File: src/rtl/instr_fetch_unit_if.sv
// -----------------------------------------------------------------------------
// instr_fetch_unit_if
// Instruction memory read port between the fetch unit and instruction memory.
//   mem_rd    : read request, held until mem_ready
//   mem_addr  : word-aligned read address, stable while mem_rd is high
//   mem_rdata : read data, valid in the cycle mem_ready is high
//   mem_ready : memory acknowledge, one per request
// Modports: master = fetch unit, slave = instruction memory.
// -----------------------------------------------------------------------------
interface instr_fetch_unit_if;
   logic        mem_rd;
   logic [31:0] mem_addr;
   logic [31:0] mem_rdata;
   logic        mem_ready;

   modport master (
      output mem_rd,
      output mem_addr,
      input  mem_rdata,
      input  mem_ready
   );

   modport slave (
      input  mem_rd,
      input  mem_addr,
      output mem_rdata,
      output mem_ready
   );
endinterface

File: src/rtl/instr_fetch_unit.sv
// -----------------------------------------------------------------------------
// instr_fetch_unit
// Owns the program counter and instruction register of the multi-cycle ARM
// core and runs the instruction memory read handshake for the control FSM.
//
// Ports:
//   clk, rst   : clock (rising edge), asynchronous active-high reset
//   fetch_req  : level request for the next instruction (write_ir)
//   pc_we      : PC write strobe (write_pc)
//   pc_sel     : 00 sequential (no-op), 01 load pc_rm, 10 load pc_branch,
//                11 ignored
//   pc_rm      : register-sourced target (BX)
//   pc_branch  : ALU-computed branch target
//   mem        : instruction memory read port (master side)
//   ir         : instruction register
//   ir_valid   : one-cycle pulse, ir freshly updated
//   pc         : current PC
//   fetch_err  : one-cycle pulse after a fetch times out
// -----------------------------------------------------------------------------
module instr_fetch_unit #(
   parameter logic [31:0] RESET_PC = 32'h0000_0000,
   parameter int          TIMEOUT  = 255
) (
   input  logic                       clk,
   input  logic                       rst,
   input  logic                       fetch_req,
   input  logic                       pc_we,
   input  logic [1:0]                 pc_sel,
   input  logic [31:0]                pc_rm,
   input  logic [31:0]                pc_branch,
   instr_fetch_unit_if.master         mem,
   output logic [31:0]                ir,
   output logic                       ir_valid,
   output logic [31:0]                pc,
   output logic                       fetch_err
);

   typedef enum logic [1:0] {IDLE, REQ, DONE} state_t;

   // Value of the wait counter on the last REQ cycle allowed before timeout
   localparam logic [7:0] WAIT_LAST = 8'(TIMEOUT - 1);

   state_t      state_reg,     state_next;
   logic [31:0] pc_reg,        pc_next;
   logic [31:0] ir_reg,        ir_next;
   logic        ir_valid_reg,  ir_valid_next;
   logic        fetch_err_reg, fetch_err_next;
   logic        mem_rd_reg,    mem_rd_next;
   logic [31:0] mem_addr_reg,  mem_addr_next;
   logic [7:0]  wait_cnt_reg,  wait_cnt_next;
   logic        discard_reg,   discard_next;

   logic        redirect;
   logic [31:0] redirect_pc;

   // Only the two explicit load selects move the PC; the sequential select
   // is a no-op because the +4 is applied at fetch completion.
   assign redirect    = pc_we && ((pc_sel == 2'b01) || (pc_sel == 2'b10));
   assign redirect_pc = ((pc_sel == 2'b01) ? pc_rm : pc_branch) & 32'hFFFF_FFFC;

   always_ff @(posedge clk or posedge rst) begin
      if (rst) begin
         state_reg     <= IDLE;
         pc_reg        <= RESET_PC;
         ir_reg        <= 32'h0;
         ir_valid_reg  <= 1'b0;
         fetch_err_reg <= 1'b0;
         mem_rd_reg    <= 1'b0;
         mem_addr_reg  <= RESET_PC;
         wait_cnt_reg  <= 8'h0;
         discard_reg   <= 1'b0;
      end else begin
         state_reg     <= state_next;
         pc_reg        <= pc_next;
         ir_reg        <= ir_next;
         ir_valid_reg  <= ir_valid_next;
         fetch_err_reg <= fetch_err_next;
         mem_rd_reg    <= mem_rd_next;
         mem_addr_reg  <= mem_addr_next;
         wait_cnt_reg  <= wait_cnt_next;
         discard_reg   <= discard_next;
      end
   end

   always_comb begin
      state_next     = state_reg;
      pc_next        = redirect ? redirect_pc : pc_reg;
      ir_next        = ir_reg;
      ir_valid_next  = 1'b0;
      fetch_err_next = 1'b0;
      mem_rd_next    = mem_rd_reg;
      mem_addr_next  = mem_addr_reg;
      wait_cnt_next  = wait_cnt_reg;
      discard_next   = discard_reg;

      case (state_reg)
         IDLE: begin
            if (fetch_req) begin
               // A load arriving in the same cycle is honoured by fetching
               // from the new PC, so pc and mem_addr never disagree.
               mem_addr_next = pc_next;
               mem_rd_next   = 1'b1;
               wait_cnt_next = 8'h0;
               discard_next  = 1'b0;
               state_next    = REQ;
            end
         end

         REQ: begin
            if (mem.mem_ready) begin
               mem_rd_next = 1'b0;
               if (discard_reg || redirect) begin
                  // Stale data for a superseded PC: drop it silently
                  discard_next = 1'b0;
                  state_next   = IDLE;
               end else begin
                  ir_next       = mem.mem_rdata;
                  pc_next       = pc_reg + 32'd4;
                  ir_valid_next = 1'b1;
                  state_next    = DONE;
               end
            end else if (wait_cnt_reg == WAIT_LAST) begin
               mem_rd_next    = 1'b0;
               fetch_err_next = 1'b1;
               discard_next   = 1'b0;
               state_next     = IDLE;
            end else begin
               wait_cnt_next = wait_cnt_reg + 8'd1;
               if (redirect) begin
                  discard_next = 1'b1;
               end
            end
         end

         DONE: begin
            state_next = IDLE;
         end

         default: begin
            state_next = IDLE;
         end
      endcase
   end

   assign mem.mem_rd   = mem_rd_reg;
   assign mem.mem_addr = mem_addr_reg;
   assign ir           = ir_reg;
   assign ir_valid     = ir_valid_reg;
   assign pc           = pc_reg;
   assign fetch_err    = fetch_err_reg;

endmodule

File: src/flat_wrapper.sv
// flat-port wrapper written by rule: the top's interface ports become plain ports
module instr_fetch_unit_flat 
#(
   parameter logic [31:0] RESET_PC = 32'h0000_0000,
   parameter int          TIMEOUT  = 255
)
  (clk, rst, fetch_req, pc_we, pc_sel, pc_rm, pc_branch, ir, ir_valid, pc, fetch_err, mem_mem_rd, mem_mem_addr, mem_mem_rdata, mem_mem_ready);
  instr_fetch_unit_if mem_i ();
  input  logic clk;
  input  logic rst;
  input  logic fetch_req;
  input  logic pc_we;
  input  logic [1:0] pc_sel;
  input  logic [31:0] pc_rm;
  input  logic [31:0] pc_branch;
  output logic [31:0] ir;
  output logic ir_valid;
  output logic [31:0] pc;
  output logic fetch_err;
  output wire logic [$bits(mem_i.mem_rd)-1:0] mem_mem_rd;
  output wire logic [$bits(mem_i.mem_addr)-1:0] mem_mem_addr;
  input wire logic [$bits(mem_i.mem_rdata)-1:0] mem_mem_rdata;
  input wire logic [$bits(mem_i.mem_ready)-1:0] mem_mem_ready;
  assign mem_mem_rd = mem_i.mem_rd;
  assign mem_mem_addr = mem_i.mem_addr;
  assign mem_i.mem_rdata = mem_mem_rdata;
  assign mem_i.mem_ready = mem_mem_ready;
  instr_fetch_unit #(.RESET_PC(RESET_PC), .TIMEOUT(TIMEOUT)) u_core (.clk(clk), .rst(rst), .fetch_req(fetch_req), .pc_we(pc_we), .pc_sel(pc_sel), .pc_rm(pc_rm), .pc_branch(pc_branch), .mem(mem_i), .ir(ir), .ir_valid(ir_valid), .pc(pc), .fetch_err(fetch_err));
endmodule
File: config.mk
export PLATFORM = ihp-sg13g2
export DESIGN_NAME = instr_fetch_unit_flat
export DESIGN_NICKNAME = d
export VERILOG_FILES = /design/src/rtl/instr_fetch_unit_if.sv /design/src/rtl/instr_fetch_unit.sv /design/src/flat_wrapper.sv
export SDC_FILE = /design/constraint.sdc
export NUM_CORES = 1
export LEC_CHECK = 0
export BUFFER_PORTS_ARGS = -buffer_cell sg13g2_buf_4
export CORE_AREA = 22 22 173 176
export CTS_BUF_LIST = sg13g2_buf_8 sg13g2_buf_16
export CTS_CLUSTER_DIAMETER = 30
export DETAILED_ROUTE_END_ITERATION = 12
export DIE_AREA = 0 0 195 198
export PLACE_DENSITY = 0.69
export SYNTH_ARGS = -nofsm -noshare
export SYNTH_HDL_FRONTEND = slang
export SYNTH_SLANG_ARGS = --single-unit
File: constraint.sdc
create_clock -name clk -period 7.5 [get_ports clk]
set_input_delay 1.5 -clock clk [delete_from_list [all_inputs] [get_ports clk]]
set_output_delay 1.5 -clock clk [all_outputs]
set_load 0.01 [all_outputs]
* Yosys cells after proc, flatten, opt, wreduce, memory -nomap -nowiden
Cells that the tools add are included.
** Storage, ports and cells
- Flip-flop bits (word level) :: 110
- Bits of input ports :: 103
- Output and inout port bits :: 99
- Word-level logic and storage cells :: 63
** Operators by class
- Add/subtract/negate cells :: 2
- Eq/ne operators :: 10
- Muxes and demuxes :: 30
- Bitwise operators :: 1
- Reductions and logical operators :: 11
** Operators by type and width (number)
- 2-to-1 mux 32 bit :: 5
- adder 32 x 3 -> 32 bit (second input constant) :: 1
- 2-to-1 mux 8 bit :: 3
- one-hot mux 8 bit (2 select lines) :: 1
- 2-to-1 mux 1 bit :: 14
- adder 8 x 1 -> 8 bit (second input constant) :: 1
- == test 8 bit (second input constant) :: 1
- 2-to-1 mux 2 bit :: 4
- AND reduction 4 bit :: 2
- inequality test 2 bit (second input constant) :: 3
- inequality test 3 x 2 -> 1 bit (second input constant) :: 2
- AND reduction 3 bit :: 2
- == test 2 x 1 -> 1 bit (second input constant) :: 2
- inequality test 4 x 2 -> 1 bit (second input constant) :: 1
- one-hot mux 1 bit (2 select lines) :: 2
- one-hot mux 2 bit (2 select lines) :: 1
- AND reduction 2 bit :: 2
- == test 2 bit (second input constant) :: 1
- zero test 2 bit :: 1
- logical OR 1 bit :: 2
- nonzero test 2 bit :: 1
- logical AND 1 bit :: 1
- inverter 1 bit :: 1

* Depth between registers and ports, before layout
Gate-level depths: netlist (run 1).
- Word-level depth :: 7
- Depth in mapped cells :: 9
- Mapped depth without buffers :: 5

* Least setup slack after synthesis (run 1)
No wires, ideal clock.
- Path kind :: input -> register
- From :: input pc_sel[0]
- To :: register u_core.mem_addr_reg[3], in the netlist u_core.mem.mem_addr[3]
- Library setup time :: 0.122 ns
- Data arrival time :: 2.230 ns
- Required time :: 7.378 ns
- Slack :: 5.149 ns
- Cell stages on the path :: 6
- Path buffers :: 2
- Cell sequence :: xor2_1 > nand2_1 > buf_2 > buf_1 > mux2_2 > mux2_1
** Between the ends
- Cells in the longest elaborated chain, start to end :: 4
- Elaborated cells on any way between the ends :: 6
- Classes of those cells :: eq/ne (2); mux (2); reduce/logical (2)
** Ends and longest elaborated chain
- start: declaration :: RTL line flat_wrapper.sv:13 : input logic [1:0] pc_sel;
- == test 2 x 1 -> 1 bit / == test 2 bit (equally long branches) :: RTL line instr_fetch_unit.sv:58, instr_fetch_unit.sv:59
- logical OR 1 bit :: RTL line instr_fetch_unit.sv:58 : assign redirect = pc_we && ((pc_sel == 2'b01) || (pc_sel == 2'b10));
- logical AND 1 bit :: RTL line instr_fetch_unit.sv:58
- 2-to-1 mux 32 bit (*) :: RTL line instr_fetch_unit.sv:87 : pc_next = redirect ? redirect_pc : pc_reg;
- end signal: assignment :: RTL line instr_fetch_unit.sv:79 : mem_addr_reg <= mem_addr_next;
- end: declaration :: RTL line instr_fetch_unit.sv:49 : logic [31:0] mem_addr_reg, mem_addr_next;
Every way passes the cells marked *; elsewhere a longest branch is shown, timed or not.
A chain may end at the register's enable or synchronous reset.

* Worst setup path in the final report (run 1)
- From :: input pc_sel[1]
- To :: register u_core.ir_reg[16], in the netlist u_core.ir[16]
** Between the ends
- Cells in the longest elaborated chain, start to end :: 6
- Elaborated cells on any way between the ends :: 7
- Classes of those cells :: eq/ne (2); bitwise (1); reduce/logical (4)
** Ends and longest elaborated chain
- == test 2 x 1 -> 1 bit / == test 2 bit (equally long branches) :: RTL line instr_fetch_unit.sv:58
- logical OR 1 bit (*) :: RTL line instr_fetch_unit.sv:58
- logical AND 1 bit (*) :: RTL line instr_fetch_unit.sv:58
- logical OR 1 bit (*) :: RTL line instr_fetch_unit.sv:112 : if (discard_reg || redirect) begin
- inverter 1 bit (no source line) (*)
- AND reduction 3 bit (no source line) (*)
- end signal: assignment :: RTL line instr_fetch_unit.sv:75 : ir_reg <= ir_next;
- end: declaration :: RTL line instr_fetch_unit.sv:45 : logic [31:0] ir_reg, ir_next;
Marks and branches as above.

==> results of run 1 <==
[routing by layer]
metal   share of wire  routed length [um]
Metal2           0.53               11650
Metal3           0.46               10170
Metal4         0.0069                 151
Metal5              0                   0
[final cells by class]
| class | count | area (um^2) |
|---|---|---|
| clock inverter | 2 | 10.89 |
| clock buffer | 17 | 749.3 |
| timing repair buffer | 240 | 3172 |
| fill | 1144 | 9165 |
| sequential | 110 | 5389 |
| inverter | 17 | 92.53 |
| multi-input combinational | 320 | 4211 |
[worst reg2reg max path, stage delays in order, from the launching register on]
cell and delay [ps]:
sg13g2_dfrbpq_1 190, sg13g2_nor2b_1 130, sg13g2_nand4_1 320, sg13g2_buf_1 210
sg13g2_buf_1 200, sg13g2_buf_1 190, sg13g2_buf_1 200, sg13g2_mux2_1 170
[layout by cell type (no fill, tap or decap)]
cell | synthesis | layout
sg13g2_and4_1 | 6 | 6
sg13g2_o21ai_1 | 37 | 37
sg13g2_nor2_1 | 11 | 11
sg13g2_nand2b_1 | 7 | 7
sg13g2_xor2_1 | 10 | 10
sg13g2_nor2b_1 | 3 | 3
sg13g2_a22oi_1 | 4 | 4
sg13g2_mux2_2 | 1 | 1
sg13g2_and3_1 | 2 | 2
sg13g2_buf_8 | 4 | 1
sg13g2_and2_1 | 7 | 7
sg13g2_nor4_2 | 4 | 4
sg13g2_a21oi_1 | 2 | 2
sg13g2_nand3b_1 | 2 | 2
sg13g2_nand4_1 | 9 | 9
sg13g2_nor3_2 | 1 | 1
sg13g2_nand3_1 | 4 | 4
sg13g2_dfrbpq_1 | 110 | 110
sg13g2_nand2_1 | 49 | 49
sg13g2_buf_4 | 8 | 197
sg13g2_buf_16 | 0 | 16
sg13g2_buf_1 | 7 | 43
sg13g2_xnor2_1 | 26 | 26
sg13g2_nand2_2 | 1 | 1
sg13g2_nor3_1 | 11 | 11
sg13g2_mux2_1 | 118 | 118
sg13g2_nor4_1 | 5 | 5
sg13g2_inv_1 | 17 | 19
[worst paths after layout]
path,from,endpoint,slack (ps),depth (start not counted)
max in group asynchronous,rst,u_core.pc[10],4690,7
max,pc_sel[1],u_core.ir[16],4480,9
max reg2reg,u_core.state_reg[0],u_core.ir[16],5770,7
min,u_core.mem.mem_addr[30],u_core.mem.mem_addr[30],290,2
min in group asynchronous,rst,u_core.ir[29],1550,2
min reg2reg,u_core.mem.mem_addr[30],u_core.mem.mem_addr[30],290,2
[report_power, final]
group	internal, mW	total [mW]	switching, mW
Sequential	1.15	1.29	0.147
Combinational	0.450	0.738	0.288
Clock	0.320	0.481	0.161
Total	1.92	2.51	0.596
[metrics by stage]
stage	total power [mW]	worst slack [ps]
3_5_place_dp	2.052	4135
6_report	2.514	4479
4_1_cts	2.543	4462
2_1_floorplan	1.640	3904
3_3_place_gp	2.038	4188
5_1_grt	2.636	4335
[cell families after synthesis]
| group | share of synthesized area |
|---|---|
| buffers and inverters | 0.04512 |
| and+or+nand+nor | 0.1124 |
| DFF | 0.5360 |
| AOI/OAI and AO/OA | 0.03951 |
| muxes | 0.2149 |
| xor gates and xnor gates | 0.05198 |
==> impl_metrics.prom, run 1 <==
# TYPE chip_impl_metric gauge
chip_impl_info{name="critical_path.endpoint_type",value="register"} 1
chip_impl_metric{name="vdd_drop_max",unit="mV"} 1.881
chip_impl_metric{name="postCtsSetupRepairBufs",unit=""} 0
chip_impl_info{name="cts_tree",value="done"} 1
chip_impl_metric{name="arrival",unit="ps"} 3200
chip_impl_info{name="yosysMostFrequentCell",value="sg13g2_mux2_1"} 1
chip_impl_metric{name="grt_use_metal4",unit=""} 0
chip_impl_metric{name="routedWlPerCell",unit="um"} 31.12
chip_impl_metric{name="synthesis.yosys.warnings",unit=""} 1
chip_impl_metric{name="hold_viol_final",unit=""} 0
chip_impl_metric{name="num_rows",unit=""} 40
chip_impl_metric{name="layout-drive-gt1-share",unit=""} 0.3130
chip_impl_metric{name="timing.hold.ws",unit="ps"} 286.9
chip_impl_info{name="timing.critical_path.cells",value="buf_4 > xor2_1 > nand2_1 > nand4_1 > buf_1 > buf_1 > buf_1 > buf_1 > mux2_1"} 1
chip_impl_metric{name="n_antenna_cell",unit=""} 0
chip_impl_info{name="critical_path.slowest_cell",value="sg13g2_buf_1"} 1
chip_impl_info{name="worstSetupPathType",value="in -> reg"} 1
chip_impl_info{name="synth_common_cells",value="118 x sg13g2_mux2_1, 110 x sg13g2_dfrbpq_1, 49 x sg13g2_nand2_1"} 1
chip_impl_metric{name="grt_use_metal2",unit=""} 0.1904
chip_impl_metric{name="layout-area-overhead-vs-synth",unit="%"} 35.52
chip_impl_metric{name="placed_cells",unit=""} 687
chip_impl_metric{name="gr-usage-all-layers",unit=""} 0.07644
chip_impl_metric{name="ant_nets",unit=""} 0
chip_impl_metric{name="synth.cell_area",unit="mm^2"} 0.01005
chip_impl_info{name="violations",value="max-fanout violations"} 1
chip_impl_metric{name="synth_seq_cells",unit=""} 110
chip_impl_metric{name="layout.cell_area.non_filler",unit="mm^2"} 0.01362
chip_impl_metric{name="fin_worst_skew",unit="ps"} 3.349
chip_impl_metric{name="p_leak",unit="nW"} 690.1
chip_impl_metric{name="synth_fp_nets",unit=""} 580
chip_impl_metric{name="ys_seq_area_frac",unit=""} 0.5360
chip_impl_metric{name="viasPerCell",unit=""} 5.775
chip_impl_info{name="synth_ff_type",value="sg13g2_dfrbpq_1"} 1
chip_impl_metric{name="ctsHoldBuffers",unit=""} 0
chip_impl_metric{name="worst-slew-pin-transition",unit="ps"} 461.2
chip_impl_metric{name="vias",unit=""} 4077
chip_impl_metric{name="worstPathMaxFanout",unit=""} 8
chip_impl_metric{name="globalRoutemetal3Util",unit=""} 0.1233
chip_impl_metric{name="final_util",unit=""} 0.5979
chip_impl_metric{name="tritoncts.num_buffers",unit=""} 17
chip_impl_metric{name="syn-mean-instance-area",unit="um^2"} 21.08
chip_impl_metric{name="drt_pre_antenna_iters",unit=""} 4
chip_impl_metric{name="drv_cap",unit=""} 0
chip_impl_info{name="synth.top_cells.by_area",value="sg13g2_dfrbpq_1 54%, sg13g2_mux2_1 21%, sg13g2_xnor2_1 3.8%"} 1
chip_impl_metric{name="detailed_place_hpwl",unit="um"} 18280
chip_impl_info{name="start_kind",value="input port"} 1
chip_impl_metric{name="max_transition_viols_final",unit=""} 0
chip_impl_info{name="cts-root-buf",value="sg13g2_buf_8"} 1
chip_impl_metric{name="power.density_cell_area",unit="mW/mm^2"} 184.5
chip_impl_metric{name="layout_worst_path_cycle_share",unit=""} 0.4028
chip_impl_metric{name="clk_path_buf_depth",unit=""} 2
chip_impl_metric{name="placement.io_buffers",unit=""} 197
chip_impl_metric{name="critical-path-max-stage-delay",unit="ps"} 230
chip_impl_metric{name="floorplan.die.height",unit="um"} 198
chip_impl_metric{name="total_wire_length_after_detailed_routing",unit="um"} 21970
chip_impl_metric{name="chipWidth",unit="um"} 195
chip_impl_metric{name="synth_cell_type_count",unit=""} 28
chip_impl_metric{name="clock_insertion_delay_at_the_later_pin_of_the_skew_report",unit="ps"} 300
chip_impl_metric{name="yosys.area.top_type_share",unit=""} 0.5360
chip_impl_info{name="grt_most_used_layer",value="Metal2"} 1
chip_impl_metric{name="htree_num_levels",unit=""} 4
chip_impl_metric{name="via_count_of_the_first_global_routing_pass",unit=""} 4466
chip_impl_info{name="critical_path.most_common_cell",value="sg13g2_buf_1"} 1
chip_impl_info{name="yosys.area.top_type",value="sg13g2_dfrbpq_1"} 1
chip_impl_metric{name="placed_area",unit="mm^2"} 0.01286
chip_impl_metric{name="critical_path_required",unit="ps"} 7680
chip_impl_metric{name="fp.dieArea",unit="mm^2"} 0.03861
chip_impl_metric{name="core-area",unit="mm^2"} 0.02279
chip_impl_metric{name="initial_antenna_violation_count",unit=""} 0
chip_impl_metric{name="path_clk_slew",unit="ps"} 30
chip_impl_metric{name="detail_route.drc_violations",unit=""} 0
chip_impl_metric{name="setup-tns-final",unit="ps"} 0
chip_impl_metric{name="finalNetCount",unit=""} 809
chip_impl_metric{name="cts_num_sinks",unit=""} 110
chip_impl_metric{name="grt_max_degree",unit=""} 17
chip_impl_metric{name="fmaxAchievable",unit="MHz"} 331.0
chip_impl_metric{name="num_tap_cells",unit=""} 0
chip_impl_metric{name="postCtsResizedCells",unit=""} 0
chip_impl_info{name="status",value="finished, violations left"} 1
chip_impl_metric{name="detailedRoute.firstIterationViolations",unit=""} 169
chip_impl_metric{name="gp_routability_congestion",unit=""} 0.6053
chip_impl_metric{name="max_slew_margin",unit=""} 0.8160
chip_impl_metric{name="fanout_violations",unit=""} 1
chip_impl_metric{name="starting_utilization_of_the_core_area",unit=""} 0.4412
chip_impl_info{name="hp-class",value="reg -> reg"} 1
chip_impl_metric{name="grt.overflow.total",unit=""} 0
chip_impl_metric{name="cp.buffers_inverters",unit=""} 5
chip_impl_metric{name="synth_cells",unit=""} 477
chip_impl_metric{name="wire_length_of_the_first_global_routing_pass",unit="um"} 33330
chip_impl_info{name="critical_path.top_delay_family",value="buffers and inverters"} 1
chip_impl_metric{name="setup_viol_count_final",unit=""} 0
chip_impl_info{name="rsz0062_at_grt",value="false"} 1
chip_impl_metric{name="layout.cells.non_filler",unit=""} 706
chip_impl_metric{name="io-pin-count",unit=""} 202
chip_impl_metric{name="layout_min_cycle_time",unit="ps"} 3021
No activity file was read; power rests on OpenSTA's default activity.
==> inputs of run 2 (changes only) <==
- clock period: 7.5 -> 3 ns (I/O delays scaled with it)
==> run 2 against run 1 <==
  * Sequential share of layout area hardly changed
  * Hold slack better by 6.6 ps
  * The flow still finishes with violations (max-fanout violations)
  * Final cell count is 0.28% higher
==> impl_metrics.prom, run 2 (synthesis gave the netlist of run 1 again) <==
# TYPE chip_impl_metric gauge
chip_impl_info{name="status",value="finished, violations left"} 1
chip_impl_info{name="violations",value="max-fanout violations"} 1
chip_impl_metric{name="core-area",unit="mm^2"} 0.02279
chip_impl_metric{name="worst-slew-pin-transition",unit="ps"} 446.8
chip_impl_metric{name="cp.buffers_inverters",unit=""} 3
chip_impl_metric{name="wirelength_metal2",unit="um"} 12250
chip_impl_metric{name="layout-area-overhead-vs-synth",unit="%"} 35.66
chip_impl_info{name="critical_path.endpoint_type",value="register"} 1
chip_impl_metric{name="vdd_drop_max",unit="mV"} 4.822
chip_impl_metric{name="postCtsSetupRepairBufs",unit=""} 0
chip_impl_metric{name="drt_pre_antenna_iters",unit=""} 4
chip_impl_metric{name="wire_length_of_the_first_global_routing_pass",unit="um"} 34460
chip_impl_info{name="worstReg2RegStart",value="u_core.pc[3]"} 1
chip_impl_metric{name="finalPower",unit="mW"} 6.310
chip_impl_metric{name="worst-path-stages",unit=""} 7
chip_impl_info{name="timing.critical_path.cells",value="buf_4 > xor2_1 > nand2_1 > nand4_1 > buf_1 > buf_1 > mux2_1"} 1
chip_impl_info{name="cts-root-buf",value="sg13g2_buf_8"} 1
chip_impl_metric{name="initial_antenna_violation_count",unit=""} 0
chip_impl_metric{name="tritoncts.num_buffers",unit=""} 17
chip_impl_metric{name="setup-tns-final",unit="ps"} 0
chip_impl_metric{name="gr-usage-all-layers",unit=""} 0.07906
chip_impl_metric{name="power.density_cell_area",unit="mW/mm^2"} 462.7
chip_impl_info{name="rsz0062_at_grt",value="false"} 1
chip_impl_metric{name="total_wire_length_after_detailed_routing",unit="um"} 22800
chip_impl_metric{name="setup_viol_count_final",unit=""} 0
chip_impl_metric{name="clock_insertion_delay_at_the_later_pin_of_the_skew_report",unit="ps"} 290
chip_impl_info{name="min_from",value="u_core.pc[1]"} 1
chip_impl_metric{name="floorplan.die.height",unit="um"} 198
chip_impl_metric{name="metal3_length",unit="um"} 10360
chip_impl_metric{name="max_transition_viols_final",unit=""} 0
chip_impl_metric{name="num_rows",unit=""} 40
chip_impl_info{name="critical_path.most_common_cell",value="sg13g2_buf_1"} 1
chip_impl_metric{name="routedWlPerCell",unit="um"} 32.21
chip_impl_metric{name="hold-path-cell-count",unit=""} 1
chip_impl_metric{name="n_antenna_cell",unit=""} 0
chip_impl_metric{name="layout_min_cycle_time",unit="ps"} 1825
chip_impl_metric{name="ctsHoldBuffers",unit=""} 0
chip_impl_metric{name="num_tap_cells",unit=""} 0
chip_impl_metric{name="drv_cap",unit=""} 0
chip_impl_metric{name="finalNetCount",unit=""} 811
chip_impl_metric{name="max_slew_margin",unit=""} 0.8218
chip_impl_info{name="mostFrequentLayoutCells",value="197 x sg13g2_buf_4, 118 x sg13g2_mux2_1, 110 x sg13g2_dfrbpq_1"} 1
chip_impl_metric{name="p_leak",unit="nW"} 691.2
chip_impl_info{name="start_kind",value="input port"} 1
chip_impl_metric{name="critical-path-max-stage-delay",unit="ps"} 390
chip_impl_metric{name="fp.dieArea",unit="mm^2"} 0.03861
chip_impl_metric{name="htree_num_levels",unit=""} 4
chip_impl_metric{name="io-pin-count",unit=""} 202
chip_impl_metric{name="starting_utilization_of_the_core_area",unit=""} 0.4412
chip_impl_metric{name="worstPathMaxFanout",unit=""} 8
chip_impl_info{name="cts_tree",value="done"} 1
chip_impl_metric{name="postLayoutSetupSlackWorst",unit="ps"} 1175
chip_impl_metric{name="placement.io_buffers",unit=""} 197
chip_impl_info{name="setup.worst_path.start",value="pc_sel[0]"} 1
chip_impl_metric{name="layout.cells.non_filler",unit=""} 708
chip_impl_metric{name="grt_max_degree",unit=""} 17
chip_impl_metric{name="layout-drive-gt1-share",unit=""} 0.3121
chip_impl_metric{name="layout_worst_path_cycle_share",unit=""} 0.6082
chip_impl_metric{name="critical_path_required",unit="ps"} 3170
chip_impl_metric{name="gp_routability_congestion",unit=""} 0.6077
chip_impl_metric{name="clk_path_buf_depth",unit=""} 2
chip_impl_metric{name="postCtsResizedCells",unit=""} 0
chip_impl_metric{name="chipWidth",unit="um"} 195
chip_impl_metric{name="hold_viol_final",unit=""} 0
chip_impl_metric{name="r2r.worst_path.cells",unit=""} 5
chip_impl_metric{name="path_clk_slew",unit="ps"} 30
chip_impl_metric{name="place_worst_setup_slack",unit="ps"} 859.3
chip_impl_metric{name="placed_cells",unit=""} 689
chip_impl_metric{name="arrival",unit="ps"} 2000
chip_impl_metric{name="viasPerCell",unit=""} 5.876
chip_impl_metric{name="fanout_violations",unit=""} 1
chip_impl_info{name="worstSetupPathType",value="in -> reg"} 1
chip_impl_info{name="hp-class",value="reg -> reg"} 1
chip_impl_metric{name="layout.cell_area.non_filler",unit="mm^2"} 0.01364
chip_impl_metric{name="placed_area",unit="mm^2"} 0.01288
chip_impl_metric{name="vias",unit=""} 4160
chip_impl_metric{name="detailed_place_hpwl",unit="um"} 18920
chip_impl_metric{name="fmaxAchievable",unit="MHz"} 548.0
chip_impl_metric{name="grt.overflow.total",unit=""} 0
chip_impl_metric{name="detailedRoute.firstIterationViolations",unit=""} 188
chip_impl_metric{name="route.metal4.wl",unit="um"} 192
chip_impl_info{name="critical_path.top_delay_family",value="buffers and inverters"} 1
chip_impl_info{name="critical_path.slowest_cell",value="sg13g2_nand4_1"} 1
chip_impl_metric{name="cts_num_sinks",unit=""} 110
chip_impl_info{name="layout_commonest_cell",value="sg13g2_buf_4"} 1
chip_impl_metric{name="fin_worst_skew",unit="ps"} 3.606
chip_impl_metric{name="via_count_of_the_first_global_routing_pass",unit=""} 4530
chip_impl_metric{name="ant_nets",unit=""} 0
chip_impl_metric{name="detail_route.drc_violations",unit=""} 0
[run 2: cell type report]
type,instances,area [um^2]
Multi-Input combinational cell,320,4211
Fill cell,1155,9150
Inverter,17,92.53
Sequential cell,110,5389
Clock inverter,2,10.89
Timing Repair Buffer,242,3186
Clock buffer,17,749.3
[run 2: path summary, 6_finish.rpt]
kind	to	slack, ps
max in group asynchronous	u_core.pc[8]	1630
hold reg to reg	u_core.pc[1]	290
setup / recovery	u_core.ir[28]	1180
hold / removal	u_core.pc[1]	290
min in group asynchronous	u_core.ir[16]	620
setup reg to reg	u_core.pc[31]	1460
[run 2: power by group]
group	switching, mW	internal (mW)
registers	0.372	2.87
clock network	0.414	0.800
logic	0.731	1.12
total	1.52	4.79
[run 2: through the flow]
| step | util | hold WS, ps |
|---|---|---|
| floorplan | - | 266.7 |
| detailed placement | 0.5651 | 285.8 |
| finish | 0.5985 | 293.5 |
| CTS | 0.5985 | 294.6 |
| global route | 0.5985 | 313.7 |
| global placement | 0.5651 | 277.0 |
[run 2: routing by layer]
layer,GRT usage,share of wire,vias up
Metal1,-,-,2208
Metal2,0.1980,0.54,1911
Metal3,0.1268,0.45,41
Metal4,0,0.0084,0
Metal5,0,0,-
==> inputs of run 3 (changes only) <==
- clock period: 3 -> 1.8 ns (I/O delays scaled with it)
==> run 3 against run 2 <==
  * The run still ends with max-fanout violations unresolved
  * Non-clock buffer count grew 13
  * Hold slack lost 41 ps
  * First-iteration DRC count shrank 13%
  * Register-to-register slack lost 1000 ps
  * Critical endpoint is now u_core.pc[29]
  * Die area is the same
  * Cell area grew 0.81%
  * Critical path depth shrank 1
  * Global-route usage is essentially flat
  * Via count shrank 0.29%
  * Clock power grew 66%
==> impl_metrics.prom, run 3 (synthesis gave the netlist of run 1 again) <==
# TYPE chip_impl_metric gauge
chip_impl_metric{name="setup-tns-final",unit="ps"} 0
chip_impl_info{name="worstReg2RegStart",value="u_core.pc[2]"} 1
chip_impl_metric{name="pwr-share-comb",unit=""} 0.295
chip_impl_metric{name="detailed_place_hpwl",unit="um"} 18680
chip_impl_info{name="critical_path.endpoint_type",value="register"} 1
chip_impl_metric{name="gp_routability_congestion",unit=""} 0.6141
chip_impl_metric{name="finalNetCount",unit=""} 824
chip_impl_metric{name="layout_worst_path_cycle_share",unit=""} 0.7527
chip_impl_metric{name="max_slew_margin",unit=""} 0.8749
chip_impl_metric{name="grt_max_degree",unit=""} 17
chip_impl_metric{name="fanout_violations",unit=""} 1
chip_impl_metric{name="via_count_of_the_first_global_routing_pass",unit=""} 4694
chip_impl_metric{name="power.sequential.fraction",unit=""} 0.513
chip_impl_metric{name="max_transition_viols_final",unit=""} 0
chip_impl_metric{name="power.share.switching",unit=""} 0.2383
chip_impl_metric{name="fp.dieArea",unit="mm^2"} 0.03861
chip_impl_metric{name="drt_pre_antenna_iters",unit=""} 4
chip_impl_metric{name="p_int",unit="mW"} 7.997
chip_impl_metric{name="drv_cap",unit=""} 0
chip_impl_info{name="violations",value="max-fanout violations"} 1
chip_impl_info{name="mostFrequentLayoutCells",value="198 x sg13g2_buf_4, 118 x sg13g2_mux2_1, 110 x sg13g2_dfrbpq_1"} 1
chip_impl_metric{name="cts_num_sinks",unit=""} 110
chip_impl_metric{name="postCtsResizedCells",unit=""} 0
chip_impl_metric{name="route.metal4.wl",unit="um"} 90
chip_impl_metric{name="r2r.worst_path.cells",unit=""} 6
chip_impl_metric{name="power.density_cell_area",unit="mW/mm^2"} 763.7
chip_impl_metric{name="detailedRoute.firstIterationViolations",unit=""} 164
chip_impl_metric{name="gr-usage-all-layers",unit=""} 0.07866
chip_impl_metric{name="num_tap_cells",unit=""} 0
chip_impl_info{name="cts_tree",value="done"} 1
chip_impl_metric{name="clk_path_buf_depth",unit=""} 2
chip_impl_metric{name="r2r_setup_slack",unit="ps"} 450
chip_impl_metric{name="fmaxAchievable",unit="MHz"} 738.1
chip_impl_metric{name="p_leak",unit="nW"} 689.5
chip_impl_metric{name="clock_power_share",unit=""} 0.192
chip_impl_metric{name="clock_insertion_delay_at_the_later_pin_of_the_skew_report",unit="ps"} 300
chip_impl_metric{name="starting_utilization_of_the_core_area",unit=""} 0.4412
chip_impl_info{name="r2r_end",value="u_core.pc[29]"} 1
chip_impl_metric{name="initial_antenna_violation_count",unit=""} 0
chip_impl_metric{name="fin_worst_skew",unit="ps"} 7.770
chip_impl_metric{name="chipWidth",unit="um"} 195
chip_impl_metric{name="io-pin-count",unit=""} 202
chip_impl_metric{name="setup_viol_count_final",unit=""} 0
chip_impl_metric{name="total_wire_length_after_detailed_routing",unit="um"} 22390
chip_impl_metric{name="core-area",unit="mm^2"} 0.02279
chip_impl_metric{name="layout.cells.non_filler",unit=""} 721
chip_impl_metric{name="critical_path_required",unit="ps"} 1980
chip_impl_metric{name="placed_cells",unit=""} 702
chip_impl_metric{name="viasPerCell",unit=""} 5.753
chip_impl_metric{name="layout-drive-gt1-share",unit=""} 0.3148
chip_impl_metric{name="arrival",unit="ps"} 1530
chip_impl_metric{name="vias",unit=""} 4148
chip_impl_metric{name="area_used_by_multi_input_combinational_logic",unit="mm^2"} 0.004211
chip_impl_info{name="route.top_layer_used",value="Metal4"} 1
chip_impl_metric{name="wirelength_metal2",unit="um"} 11690
chip_impl_info{name="min_from",value="mem_mem_rdata[27]"} 1
chip_impl_metric{name="placement.io_buffers",unit=""} 197
chip_impl_metric{name="vdd_drop_max",unit="mV"} 14.18
chip_impl_metric{name="hold-path-cell-count",unit=""} 2
chip_impl_metric{name="layout-area-overhead-vs-synth",unit="%"} 36.76
chip_impl_metric{name="routedWlPerCell",unit="um"} 31.06
chip_impl_info{name="layout_commonest_cell",value="sg13g2_buf_4"} 1
chip_impl_metric{name="path_clk_slew",unit="ps"} 30
chip_impl_metric{name="ant_nets",unit=""} 0
chip_impl_info{name="worstSetupPathType",value="reg -> reg"} 1
chip_impl_metric{name="tritoncts.num_buffers",unit=""} 17
chip_impl_metric{name="detail_route.drc_violations",unit=""} 0
chip_impl_metric{name="grt.overflow.total",unit=""} 0
chip_impl_metric{name="final-seq-area",unit="mm^2"} 0.005389
chip_impl_info{name="rsz0062_at_grt",value="false"} 1
chip_impl_info{name="hp-class",value="in -> reg"} 1
chip_impl_info{name="start_kind",value="register"} 1
chip_impl_metric{name="htree_num_levels",unit=""} 4
chip_impl_info{name="setup.worst_path.end",value="u_core.pc[29]"} 1
chip_impl_metric{name="worst-slew-pin-transition",unit="ps"} 313.7
chip_impl_metric{name="wire_length_of_the_first_global_routing_pass",unit="um"} 34010
chip_impl_metric{name="net-switching-power",unit="mW"} 2.502
chip_impl_info{name="setup.worst_path.start",value="u_core.pc[2]"} 1
chip_impl_info{name="status",value="finished, violations left"} 1
chip_impl_metric{name="num_rows",unit=""} 40
chip_impl_metric{name="finalPower",unit="mW"} 10.50
chip_impl_metric{name="metal3_length",unit="um"} 10610
chip_impl_metric{name="floorplan.die.height",unit="um"} 198
chip_impl_metric{name="ctsHoldBuffers",unit=""} 0
chip_impl_metric{name="n_antenna_cell",unit=""} 0
chip_impl_metric{name="hold_viol_final",unit=""} 0
chip_impl_metric{name="postCtsSetupRepairBufs",unit=""} 0
chip_impl_metric{name="layout_min_cycle_time",unit="ps"} 1355
chip_impl_metric{name="fillerInstances",unit=""} 1124
chip_impl_metric{name="worstPathMaxFanout",unit=""} 8
chip_impl_info{name="cts-root-buf",value="sg13g2_buf_8"} 1
run 3: cell types whose count changed in the layout (fill, tap and decap cells not counted):
cell,before,now
sg13g2_buf_1,45,53
sg13g2_buf_2,0,4
sg13g2_inv_1,19,18
sg13g2_inv_2,0,1
sg13g2_buf_4,197,198
run 3: final cells by class:
| class | count | area share |
|---|---|---|
| Sequential cell | 110 | 0.3919 |
| Clock inverter | 2 | 0.0007918 |
| Multi-Input combinational cell | 320 | 0.3063 |
| Timing Repair Buffer | 255 | 0.2396 |
| Clock buffer | 17 | 0.05450 |
| Inverter | 17 | 0.006862 |
run 3: worst max-delay path: stages, from the launching register on:
cell and delay [ps]:
sg13g2_dfrbpq_1 280, sg13g2_and4_1 270, sg13g2_nand4_1 120, sg13g2_buf_1 190
sg13g2_nor4_2 180, sg13g2_xnor2_1 120, sg13g2_o21ai_1 60
run 3: how the worst min path moves through the flow:
| stage | to | slack (ps) |
|---|---|---|
| 2_1_floorplan | u_core.discard_reg | 270 |
| 3_3_place_gp | u_core.pc[0] | 280 |
| 3_5_place_dp | u_core.mem.mem_addr[31] | 280 |
| 4_1_cts | u_core.ir[1] | 230 |
| 5_1_grt | u_core.ir[27] | 210 |
| 6_report | u_core.ir[27] | 250 |
run 3: power groups by stage:
stage | Sequential, mW | Combinational, mW | Clock (mW)
6_report | 5.39 | 3.10 | 2.01
5_1_grt | 5.51 | 3.37 | 2.15
4_1_cts | 5.41 | 3.17 | 2.06
3_5_place_dp | 5.43 | 3.15 | 0
3_3_place_gp | 5.39 | 3.12 | 0
2_1_floorplan | 5.44 | 1.37 | 0
run 3: per-stage QoR:
step,hold slack [ps],area [um^2],setup WS (ps),utilization
after floorplan,266.7,10060,268.7,-
after global placement,277.9,12990,227.1,0.5700
after detailed placement,283.4,12990,234.3,0.5700
after CTS,231.7,13750,443.9,0.6033
after global routing,205.8,13750,271.2,0.6033
final,252.5,13750,445.1,0.6033
run 3: routing by layer:
| metal | track usage | vias up |
|---|---|---|
| Metal4 | 0 | 0 |
| Metal5 | 0 | - |
| Metal3 | 0.1318 | 20 |
| Metal1 | - | 2226 |
| Metal2 | 0.1895 | 1902 |
